File: config.mk
export PLATFORM = asap7
export DESIGN_NAME = alu_datapath
export DESIGN_NICKNAME = d
export VERILOG_FILES = /design/src/rtl/alu_datapath.sv
export SDC_FILE = /design/constraint.sdc
export NUM_CORES = 1
export LEC_CHECK = 0
export ABC_AREA = 0
export BUFFER_PORTS_ARGS = -buffer_cell BUFx2_ASAP7_75t_R
export CORE_UTILIZATION = 26
export CORNER = WC
export CTS_CLUSTER_DIAMETER = 40
export CTS_CLUSTER_SIZE = 24
export DETAILED_ROUTE_END_ITERATION = 16
export SLEW_MARGIN = 10
export SYNTH_ARGS = -nofsm -noshare
export SYNTH_HDL_FRONTEND = slang
export SYNTH_SLANG_ARGS = --single-unit
File: constraint.sdc
# times in ps, capacitances in fF
create_clock -name CLK -period 600 [get_ports CLK]
set_input_delay 30 -clock CLK [delete_from_list [all_inputs] [get_ports CLK]]
set_output_delay 30 -clock CLK [all_outputs]
set_load 5 [all_outputs]
File: src/rtl/alu_datapath.sv
// alu_datapath: 8-bit ALU datapath driven by the ALU_CU control word.
// Holds A/Q/Q_1/M, an iteration counter, an output register and done/overflow
// flags. The status flags the control unit branches on come straight off the
// registers, so they reflect the previous control pulse with no extra delay.
module alu_datapath #(
    parameter int WIDTH = 8,
    parameter int CNT_W = 3
) (
    input  logic             CLK,
    input  logic             RST,
    input  logic [WIDTH-1:0] INBUS,
    input  logic             c0,
    input  logic             c0_prim,
    input  logic             c1,
    input  logic             c2,
    input  logic             c3,
    input  logic             cR,
    input  logic             cL,
    input  logic             c4,
    input  logic             c5,
    input  logic             c6,
    input  logic             c7,
    input  logic             c8,
    input  logic             c7_5,
    output logic [WIDTH-1:0] OUTBUS,
    output logic             CNT7,
    output logic             Q0,
    output logic             Q_1,
    output logic             A7,
    output logic             OVF,
    output logic             DONE
);

    logic [WIDTH-1:0] r_a;
    logic [WIDTH-1:0] r_q;
    logic [WIDTH-1:0] r_m;
    logic             r_q1;
    logic [CNT_W-1:0] r_cnt;
    logic [WIDTH-1:0] r_out;
    logic             r_ovf;
    logic             r_done;

    logic             w_shr;
    logic             w_shl;
    logic [WIDTH-1:0] w_q_ld;
    logic [WIDTH-1:0] w_sum;
    logic [WIDTH-1:0] w_diff;
    logic             w_add_ovf;
    logic             w_sub_ovf;
    logic [WIDTH-1:0] w_a_nxt;
    logic [WIDTH-1:0] w_q_nxt;
    logic             w_q1_nxt;
    logic [CNT_W-1:0] w_cnt_nxt;
    logic             w_ovf_nxt;

    // cR together with cL is illegal; it collapses to no shift and no count.
    assign w_shr  = cR & ~cL;
    assign w_shl  = cL & ~cR;

    // Q is loaded first, so a shift in the same cycle acts on the loaded value.
    assign w_q_ld = c0_prim ? INBUS : r_q;

    assign w_sum  = r_a + r_m;
    assign w_diff = r_a + ~r_m + {{(WIDTH-1){1'b0}}, 1'b1};

    // Signed overflow: result sign flips away from A where the operation cannot
    // legitimately change it.
    assign w_add_ovf = (r_a[WIDTH-1] == r_m[WIDTH-1]) && (w_sum[WIDTH-1]  != r_a[WIDTH-1]);
    assign w_sub_ovf = (r_a[WIDTH-1] != r_m[WIDTH-1]) && (w_diff[WIDTH-1] != r_a[WIDTH-1]);

    // Next-state for A (priority c0 > c1 > c2 > c3 > shift) and for overflow.
    always_comb begin
        w_a_nxt   = r_a;
        w_ovf_nxt = r_ovf;
        if (c0) begin
            w_a_nxt   = '0;
            w_ovf_nxt = 1'b0;
        end else if (c1) begin
            w_a_nxt = r_q;
        end else if (c2) begin
            w_a_nxt   = w_sum;
            w_ovf_nxt = r_ovf | w_add_ovf;
        end else if (c3) begin
            w_a_nxt   = w_diff;
            w_ovf_nxt = r_ovf | w_sub_ovf;
        end else if (w_shr) begin
            w_a_nxt = {r_a[WIDTH-1], r_a[WIDTH-1:1]};
        end else if (w_shl) begin
            w_a_nxt = {r_a[WIDTH-2:0], w_q_ld[WIDTH-1]};
        end
    end

    // Next-state for Q (load, then shift, then bit write), Q_1 and the counter.
    always_comb begin
        w_q_nxt   = w_q_ld;
        w_q1_nxt  = r_q1;
        w_cnt_nxt = r_cnt;
        if (w_shr) begin
            w_q_nxt = {r_a[0], w_q_ld[WIDTH-1:1]};
        end else if (w_shl) begin
            w_q_nxt = {w_q_ld[WIDTH-2:0], 1'b0};
        end
        if (c4) begin
            w_q_nxt[0] = 1'b1;
        end else if (c5) begin
            w_q_nxt[0] = 1'b0;
        end
        if (c0) begin
            w_q1_nxt  = 1'b0;
            w_cnt_nxt = '0;
        end else if (w_shr || w_shl) begin
            w_cnt_nxt = r_cnt + {{(CNT_W-1){1'b0}}, 1'b1};
            if (w_shr) begin
                w_q1_nxt = w_q_ld[0];
            end
        end
    end

    // Register update; reset overrides every control input.
    always_ff @(posedge CLK) begin
        if (RST) begin
            r_a    <= '0;
            r_q    <= '0;
            r_m    <= '0;
            r_q1   <= 1'b0;
            r_cnt  <= '0;
            r_out  <= '0;
            r_ovf  <= 1'b0;
            r_done <= 1'b0;
        end else begin
            r_a   <= w_a_nxt;
            r_q   <= w_q_nxt;
            r_q1  <= w_q1_nxt;
            r_cnt <= w_cnt_nxt;
            r_ovf <= w_ovf_nxt;
            if (c0) begin
                r_m <= INBUS;
            end
            if (c8) begin
                r_out <= r_q;
            end else if (c7) begin
                r_out <= r_a;
            end
            if (c7_5) begin
                r_done <= 1'b1;
            end else if (c6) begin
                r_done <= 1'b0;
            end
        end
    end

    assign OUTBUS = r_out;
    assign CNT7   = &r_cnt;
    assign Q0     = r_q[0];
    assign Q_1    = r_q1;
    assign A7     = r_a[WIDTH-1];
    assign OVF    = r_ovf;
    assign DONE   = r_done;

endmodule

File: asap7_excerpts/config.mk
# From asap7/config.mk (excerpt)
# A value set with ?= is a default, which the design's own settings replace.
export DONT_USE_CELLS          = *x1p*_ASAP7* *xp*_ASAP7*
export DONT_USE_CELLS          += SDF* ICG*
export IO_PLACER_H             ?= M4
export IO_PLACER_V             ?= M5
export PLACE_DENSITY ?= 0.60
export MIN_ROUTING_LAYER       ?= M2
export MIN_CLK_ROUTING_LAYER   ?= M4
export MAX_ROUTING_LAYER       ?= M7
File: asap7_excerpts/tech.lef
# From asap7/lef/asap7_tech_1x_201209.lef (excerpt)
LAYER M1
  TYPE ROUTING ;
  DIRECTION VERTICAL ;
  PITCH 0.036 ;
  WIDTH 0.018 ;
END M1
LAYER M2
  TYPE ROUTING ;
  DIRECTION HORIZONTAL ;
  WIDTH 0.018 ;
  PITCH 0.045 0.036 ;
END M2
LAYER M3
  TYPE ROUTING ;
  DIRECTION VERTICAL ;
  PITCH 0.036 ;
  WIDTH 0.018 ;
END M3
LAYER M4
  TYPE ROUTING ;
  DIRECTION HORIZONTAL ;
  PITCH 0.048 ;
  WIDTH 0.024 ;
END M4
LAYER M5
  TYPE ROUTING ;
  DIRECTION VERTICAL ;
  PITCH 0.048 ;
  WIDTH 0.024 ;
END M5
LAYER M6
  TYPE ROUTING ;
  DIRECTION HORIZONTAL ;
  PITCH 0.064 ;
  WIDTH 0.032 ;
END M6
LAYER M7
  TYPE ROUTING ;
  DIRECTION VERTICAL ;
  PITCH 0.064 ;
  WIDTH 0.032 ;
  TYPE ROUTING ;
  DIRECTION VERTICAL ;
END M7
# From asap7/lef/asap7sc7p5t_28_R_1x_220121a.lef (excerpt)
SITE asap7sc7p5t
  CLASS CORE ;
  SIZE 0.054 BY 0.270 ;
END asap7sc7p5t
File: asap7_excerpts/setRC.tcl
# From asap7/setRC.tcl (excerpt)
# Resistance in kohm and capacitance in fF, per um of wire. Final timing uses extracted values instead.
set_layer_rc -layer M2 -resistance 4.62311E-02 -capacitance 1.84542E-01
set_layer_rc -layer M3 -resistance 3.63251E-02 -capacitance 1.53955E-01
set_layer_rc -layer M4 -resistance 2.03083E-02 -capacitance 1.89434E-01
set_layer_rc -layer M5 -resistance 1.93005E-02 -capacitance 1.71593E-01
set_layer_rc -layer M6 -resistance 1.18619E-02 -capacitance 1.76146E-01
set_layer_rc -layer M7 -resistance 1.25311E-02 -capacitance 1.47030E-01
set_wire_rc -signal -resistance 3.23151E-02 -capacitance 1.73323E-01
set_wire_rc -clock -resistance 5.13971E-02 -capacitance 1.44549E-01
File: asap7_excerpts/cells.lib
/* An excerpt, not the whole library; the values are those that the flow read. It holds, for a
   selection of cell families, the type with the most instances after synthesis. Some cells of the
   worst setup path after synthesis are included. Delay tables are given for some arcs of that path.
   All files have the units and conditions of the first. Other cells, attributes and tables are
   omitted. */
/* asap7/lib/NLDM/asap7sc7p5t_INVBUF_RVT_SS_nldm_220122.lib.gz */
library (asap7sc7p5t_INVBUF_RVT_SS_nldm_211120) {
  delay_model : table_lookup;
  capacitive_load_unit (1,ff);
  leakage_power_unit : "1pW";
  time_unit : "1ps";
  voltage_unit : "1V";
  nom_temperature : 100;
  nom_voltage : 0.63;
  operating_conditions (PVT_0P63V_100C) {
    process : 1;
    temperature : 100;
    voltage : 0.63;
  }
  lu_table_template (delay_template_7x7_x1) {
    variable_1 : input_net_transition;
    variable_2 : total_output_net_capacitance;
  }
  cell (BUFx2_ASAP7_75t_R) {
    area : 0.0729;
    leakage_power () {
      value : 1885.9;
    }
    pin (Y) {
      direction : output;
      function : "A";
      timing () {
        related_pin : "A";
        timing_sense : positive_unate;
        timing_type : combinational;
        cell_rise (delay_template_7x7_x1) {
          index_1 ("5, 10, 20, 40, 80, 160, 320");
          index_2 ("1.44, 2.88, 5.76, 11.52, 23.04, 46.08, 92.16");
          values ( \
            "24.4071, 29.7048, 39.3654, 58.0474, 95.0163, 168.819, 316.285", \
            "26.3042, 31.6256, 41.1868, 59.9505, 96.839, 170.67, 318.201", \
            "29.897, 35.1704, 44.8399, 63.53, 100.531, 174.337, 321.807", \
            "36.702, 41.9959, 51.6744, 70.2806, 107.291, 181.112, 328.579", \
            "46.8935, 52.3365, 62.1418, 80.8792, 117.768, 191.583, 339.081", \
            "60.9308, 66.7068, 76.5867, 95.437, 132.318, 205.994, 353.48", \
            "79.8397, 86.3696, 96.8407, 115.442, 152.355, 226.391, 373.977" \
          );
        }
      }
    }
    pin (A) {
      direction : input;
      capacitance : 0.5065;
    }
  }
  cell (INVx1_ASAP7_75t_R) {
    area : 0.04374;
    leakage_power () {
      value : 707.158;
    }
    pin (Y) {
      direction : output;
      function : "!A";
    }
    pin (A) {
      direction : input;
      capacitance : 0.578766;
    }
  }
}
/* asap7/lib/NLDM/asap7sc7p5t_SEQ_RVT_SS_nldm_220123.lib */
library (asap7sc7p5t_SEQ_RVT_SS_nldm_220123) {
  lu_table_template (delay_template_7x7) {
    variable_1 : input_net_transition;
    variable_2 : total_output_net_capacitance;
  }
  cell (DFFHQNx1_ASAP7_75t_R) {
    area : 0.2916;
    leakage_power () {
      value : 3148.24;
    }
    pin (QN) {
      direction : output;
      function : "IQN";
      timing () {
        related_pin : "CLK";
        timing_sense : non_unate;
        timing_type : rising_edge;
        cell_fall (delay_template_7x7) {
          index_1 ("5, 10, 20, 40, 80, 160, 320");
          index_2 ("0.72, 1.44, 2.88, 5.76, 11.52, 23.04, 46.08");
          values ( \
            "68.9433, 77.2515, 90.3294, 109.369, 140.568, 197.644, 309.42", \
            "70.7562, 79.0601, 92.1511, 111.196, 142.39, 199.458, 311.233", \
            "74.375, 82.6789, 95.7604, 114.813, 145.952, 203.077, 314.854", \
            "81.2066, 89.5065, 102.591, 121.647, 152.842, 209.916, 321.694", \
            "91.8459, 100.137, 113.216, 132.27, 163.476, 220.554, 332.333", \
            "106.723, 115.02, 128.135, 147.19, 178.431, 235.508, 347.295", \
            "127.73, 135.986, 149.019, 168.13, 199.333, 256.593, 368.331" \
          );
        }
      }
    }
    pin (CLK) {
      direction : input;
      capacitance : 0.446638;
    }
    pin (D) {
      direction : input;
      capacitance : 0.524726;
    }
    ff (IQN,IQNN) {
      clocked_on : "CLK";
      next_state : "!D";
    }
  }
}
# The excerpt's cells in the synthesized netlist
[synth_cell_usage] cell="INVx1" n=56 area_um2=2.449
[synth_cell_usage] cell="BUFx2" n=39 area_um2=2.843
[synth_cell_usage] cell="DFFHQNx1" n=38 area_um2=11.081
[synth_cell_usage] cell="other types (29)" n=262 area_um2=28.110
[synth_cell_usage] cell="all cells" n=395 area_um2=44.484

# Worst setup path after synthesis, arc by arc
# Ideal clock, no wire load.
[synth_launch] path_type="register to register" launch_clk_at_ps=0.0
[synth_arcs] cell="DFFHQNx1" pins="CLK to QN" edge_in_out="rise to fall" input_transition_ps=0.0 output_load_fF=2.18 arc_delay_ps=82.2 out_arrival_ps=82.2
[synth_arcs] cell="BUFx2" pins="A to Y" edge_in_out="fall to fall" input_transition_ps=47.8 output_load_fF=4.86 arc_delay_ps=52.3 out_arrival_ps=134.5
[synth_arcs] cell="INVx1" pins="A to Y" edge_in_out="fall to rise" input_transition_ps=31.8 output_load_fF=3.06 arc_delay_ps=34.9 out_arrival_ps=169.4
[synth_arcs] cell="FAx1" pins="A to CON" edge_in_out="rise to fall" input_transition_ps=49.9 output_load_fF=1.78 arc_delay_ps=42.7 out_arrival_ps=212.2
[synth_arcs] cell="MAJx2" pins="C to Y" edge_in_out="fall to fall" input_transition_ps=62.4 output_load_fF=0.88 arc_delay_ps=53.7 out_arrival_ps=265.8
[synth_arcs] cell="MAJx2" pins="C to Y" edge_in_out="fall to fall" input_transition_ps=17.6 output_load_fF=1.77 arc_delay_ps=46.1 out_arrival_ps=312.0
[synth_arcs] cell="MAJx2" pins="C to Y" edge_in_out="fall to fall" input_transition_ps=22.3 output_load_fF=0.88 arc_delay_ps=44.1 out_arrival_ps=356.0
[synth_arcs] cell="MAJx2" pins="C to Y" edge_in_out="fall to fall" input_transition_ps=17.4 output_load_fF=0.77 arc_delay_ps=42.3 out_arrival_ps=398.3
[synth_arcs] cell="XNOR2x2" pins="B to Y" edge_in_out="fall to fall" input_transition_ps=17.3 output_load_fF=0.92 arc_delay_ps=40.8 out_arrival_ps=439.1
[synth_arcs] cell="NAND2x1" pins="B to Y" edge_in_out="fall to rise" input_transition_ps=16.4 output_load_fF=0.43 arc_delay_ps=14.3 out_arrival_ps=453.4
[synth_arcs] cell="AO32x1" pins="A3 to Y" edge_in_out="rise to rise" input_transition_ps=23.9 output_load_fF=0.51 arc_delay_ps=35.7 out_arrival_ps=489.1
[synth_arcs] cell="BUFx2" pins="A to Y" edge_in_out="rise to rise" input_transition_ps=20.1 output_load_fF=0.52 arc_delay_ps=26.6 out_arrival_ps=515.7
[synth_capture] t_arrival_ps=515.7 required_ps=572.4 setup_slack_ps=56.7

==> impl_metrics.py <==
metrics = {
    "timing": {
        "worstMarginPinSlew_ps": 227,
        "setup_viol": 0,
        "skew_ps": 5.61,
        "fin_crit_ps": 530,
        "rsz0062_at_grt": "false",
        "fin_tns_setup_ps": 0,
        "finalHoldViolCount": 0,
        "drv_slew": 0,
        "clock.fmax_mhz": 1890,
        "maxSlewHeadroom": 0.291,
        "finalCritPeriodShare": 0.883,
    },
    "pwr": {
        "p_switching_w": 0.0000510,
        "internal-power_w": 0.000113,
        "vdd_ir_drop_max_mv": 1.06,
        "power_density_nw_per_um2": 3410,
        "seqPwrFrac": 0.411,
        "p_leak_nw": 534,
        "p_clk_frac": 0.247,
        "p_sw_frac": 0.310,
        "power_frac_comb": 0.343,
    },
    "synth": {
        "synthTopCellsByArea": "DFFHQNx1 25%, OA211x2 9.4%, NAND2x1 7.3%, BUFx2 6.4%, AO21x1 5.9%",
        "netlist_area_um2": 44.5,
        "synthTopCellsByCount": "56 x INVx1, 39 x BUFx2, 38 x DFFHQNx1",
        "yosysTopAreaCellShare": 0.249,
        "synth_most_common_cell": "INVx1",
        "synth_top_area_cell": "DFFHQNx1",
        "seq_area_frac_synth": 0.249,
        "synthesis.instances": 395,
        "synthArstFlopShare": 0,
        "synth_nets": 420,
        "syn_area_per_cell_um2": 0.113,
        "ys_ff_latch": 38,
        "synth_warnings": 1,
        "synthDistinctLibCells": 32,
        "synth_top_flop_cell": "DFFHQNx1",
    },
    "setup_path": {
        "worstRegToRegCells": 9,
        "crit_required_ps": 662,
        "cp_max_fo": 4,
        "criticalPathCategory": "register to register",
        "rrSetupSlack_ps": 70,
        "start_kind": "register",
        "crit_arrival_ps": 592,
        "crit_path_end_kind": "register",
        "regToRegStartpoint": "r_m[1]",
        "r2r_end": "r_a[6]",
    },
    "hold_path": {
        "min_from": "RST",
        "hold_path_depth": 3,
        "min_path_type": "primary input to register",
        "worstHoldEndpoint": "OVF",
    },
    "cts": {
        "cts_inserted_buffers": 5,
        "cts_tree": "done",
        "insertion_delay_ps": 82,
        "root_buffer": "BUFx4",
        "postCtsSetupRepairBufs": 0,
        "cts_sinks": 38,
        "ctsHoldBuffers": 4,
        "cts.clk_slew.worst_paths_ps": 36,
        "cts_max_path_buffers": 2,
        "htreeDepth": 2,
        "postCtsResizedCells": 0,
    },
    "detailed_routing": {
        "viasPerCell": 6.68,
        "drtIter0Drc": 42,
        "wl_per_cell_um": 2.00,
        "drcViolationCount": 0,
        "routed_wl_mm": 1.01,
        "vias": 3358,
        "dr.pass1.iters": 4,
        "drtAntennaViolNets": 0,
    },
    "floorplan": {
        "start_util": 0.264,
        "die-width_um": 15.1,
        "die_area_um2": 227,
        "chipHeight_um": 15.1,
        "ioPinCount": 37,
        "core_area_um2": 169,
        "fp-row-count": 48,
    },
    "placement": {
        "placed_cells": 491,
        "dpl-instance-area_um2": 47.0,
        "dp_hpwl_um": 802,
        "gp_congestion": 0.552,
        "numPortBuffers": 36,
    },
    "global_route": {
        "grt_max_degree": 26,
        "grt_pass1_vias": 3111,
        "grt.total_usage": 0.0544,
        "gr-total-overflow": 0,
        "grt_pass1_wl_mm": 1.58,
    },
    "layout": {
        "fin_cells": 503,
        "layout.nets": 431,
        "syn_to_final_growth_pct": 8.36,
        "drive_above_1_share": 0.430,
        "antenna_cells": 0,
        "final_area_um2": 48.2,
    },
    "outcome": {
        "status": "finished, final reports clean",
    },
    "flow_run": {
        "max-cap-violations": 0,
    },
}
[how the worst max path moves through the flow]
stage / start / slack [ps] / endpoint
detailed placement: r_m[1] / 73 / r_a[6]
floorplan: r_a[1] / 57 / r_a[6]
finish: r_m[1] / 70 / r_a[6]
global route: r_m[1] / 50 / r_a[6]
CTS: r_m[1] / 71 / r_a[6]
global placement: r_m[1] / 80 / r_a[6]
[kinds of logic after synthesis]
logic type	count (synthesis)	share of synthesized area
AND/OR/NAND/NOR	115	0.228
flip-flops	38	0.249
adder cells (fa/ha/maj)	11	0.0357
buffers and inverters	98	0.130
XOR/XNOR	18	0.0656
AO/OA/AOI/OAI	115	0.291
[per-stage QoR]
step	hold slack, ps	total power [W]	setup slack (ps)	utilization
3_5_place_dp	73.8	0.000126	72.9	0.279
2_1_floorplan	47.2	0.000120	56.7	-
3_3_place_gp	73.7	0.000125	80.5	0.279
4_1_cts	7.87	0.000165	70.7	0.286
6_report	8.92	0.000164	70.1	0.286
5_1_grt	9.09	0.000170	50.2	0.286
[layout make-up]
type	instances	area, µm²
fillers	840	120
repair buffers	46	3.35
multi-input cells	259	27.6
clock buffers	8	0.904
well taps	96	2.80
flip-flops and latches	38	11.1
inverters	56	2.45
[routing by layer]
layer  global-route usage  vias up  routed length (µm)
M1                      -     1324                   -
M2                  0.134     1826                 442
M3                  0.102      182                 459
M4                 0.0169       26                  85
M5                 0.0118        0                  20
M6                      0        0                   0
M7                      0        -                   0
[worst max-delay path, cell delays in order, from the launching register on]
cell and delay, ps:
DFFHQNx1 106, INVx1 59, FAx1 60, MAJx2 55
MAJx2 47, MAJx2 45, MAJx2 43, XNOR2x2 41
NAND2x1 15, AO32x1 39
[power by group through the flow]
stage	combinational [W]	clock [W]	sequential, W
after CTS	0.0000565	0.0000409	0.0000676
after floorplan	0.0000515	0	0.0000682
after detailed placement	0.0000560	0	0.0000698
final	0.0000564	0.0000406	0.0000675
after global placement	0.0000557	0	0.0000697
after global routing	0.0000592	0.0000426	0.0000678
[flip-flops by register name, summed over array words and instances (netlist names)]
register,count
DONE,1
OUTBUS,8
OVF,1
Q_1,1
r_a,8
r_cnt,3
r_m,8
r_q,8
[layout by cell type, fill, tap and decap left out, types with 3 or more instances in the layout]
cell	n
XNOR2x2	10
OA211x2	36
AO221x1	3
OR3x1	11
BUFx4	5
AND2x2	29
DFFHQNx1	38
INVx1	56
AO22x1	5
AOI211x1	4
OA21x2	15
NOR2x1	11
AO21x1	30
BUFx2	47
AO32x1	7
OAI21x1	7
MAJx2	9
AOI22x1	3
AND3x1	8
XOR2x2	6
NAND2x1	37
OR2x2	15
Note: power is estimated with default switching activity, not from simulation.
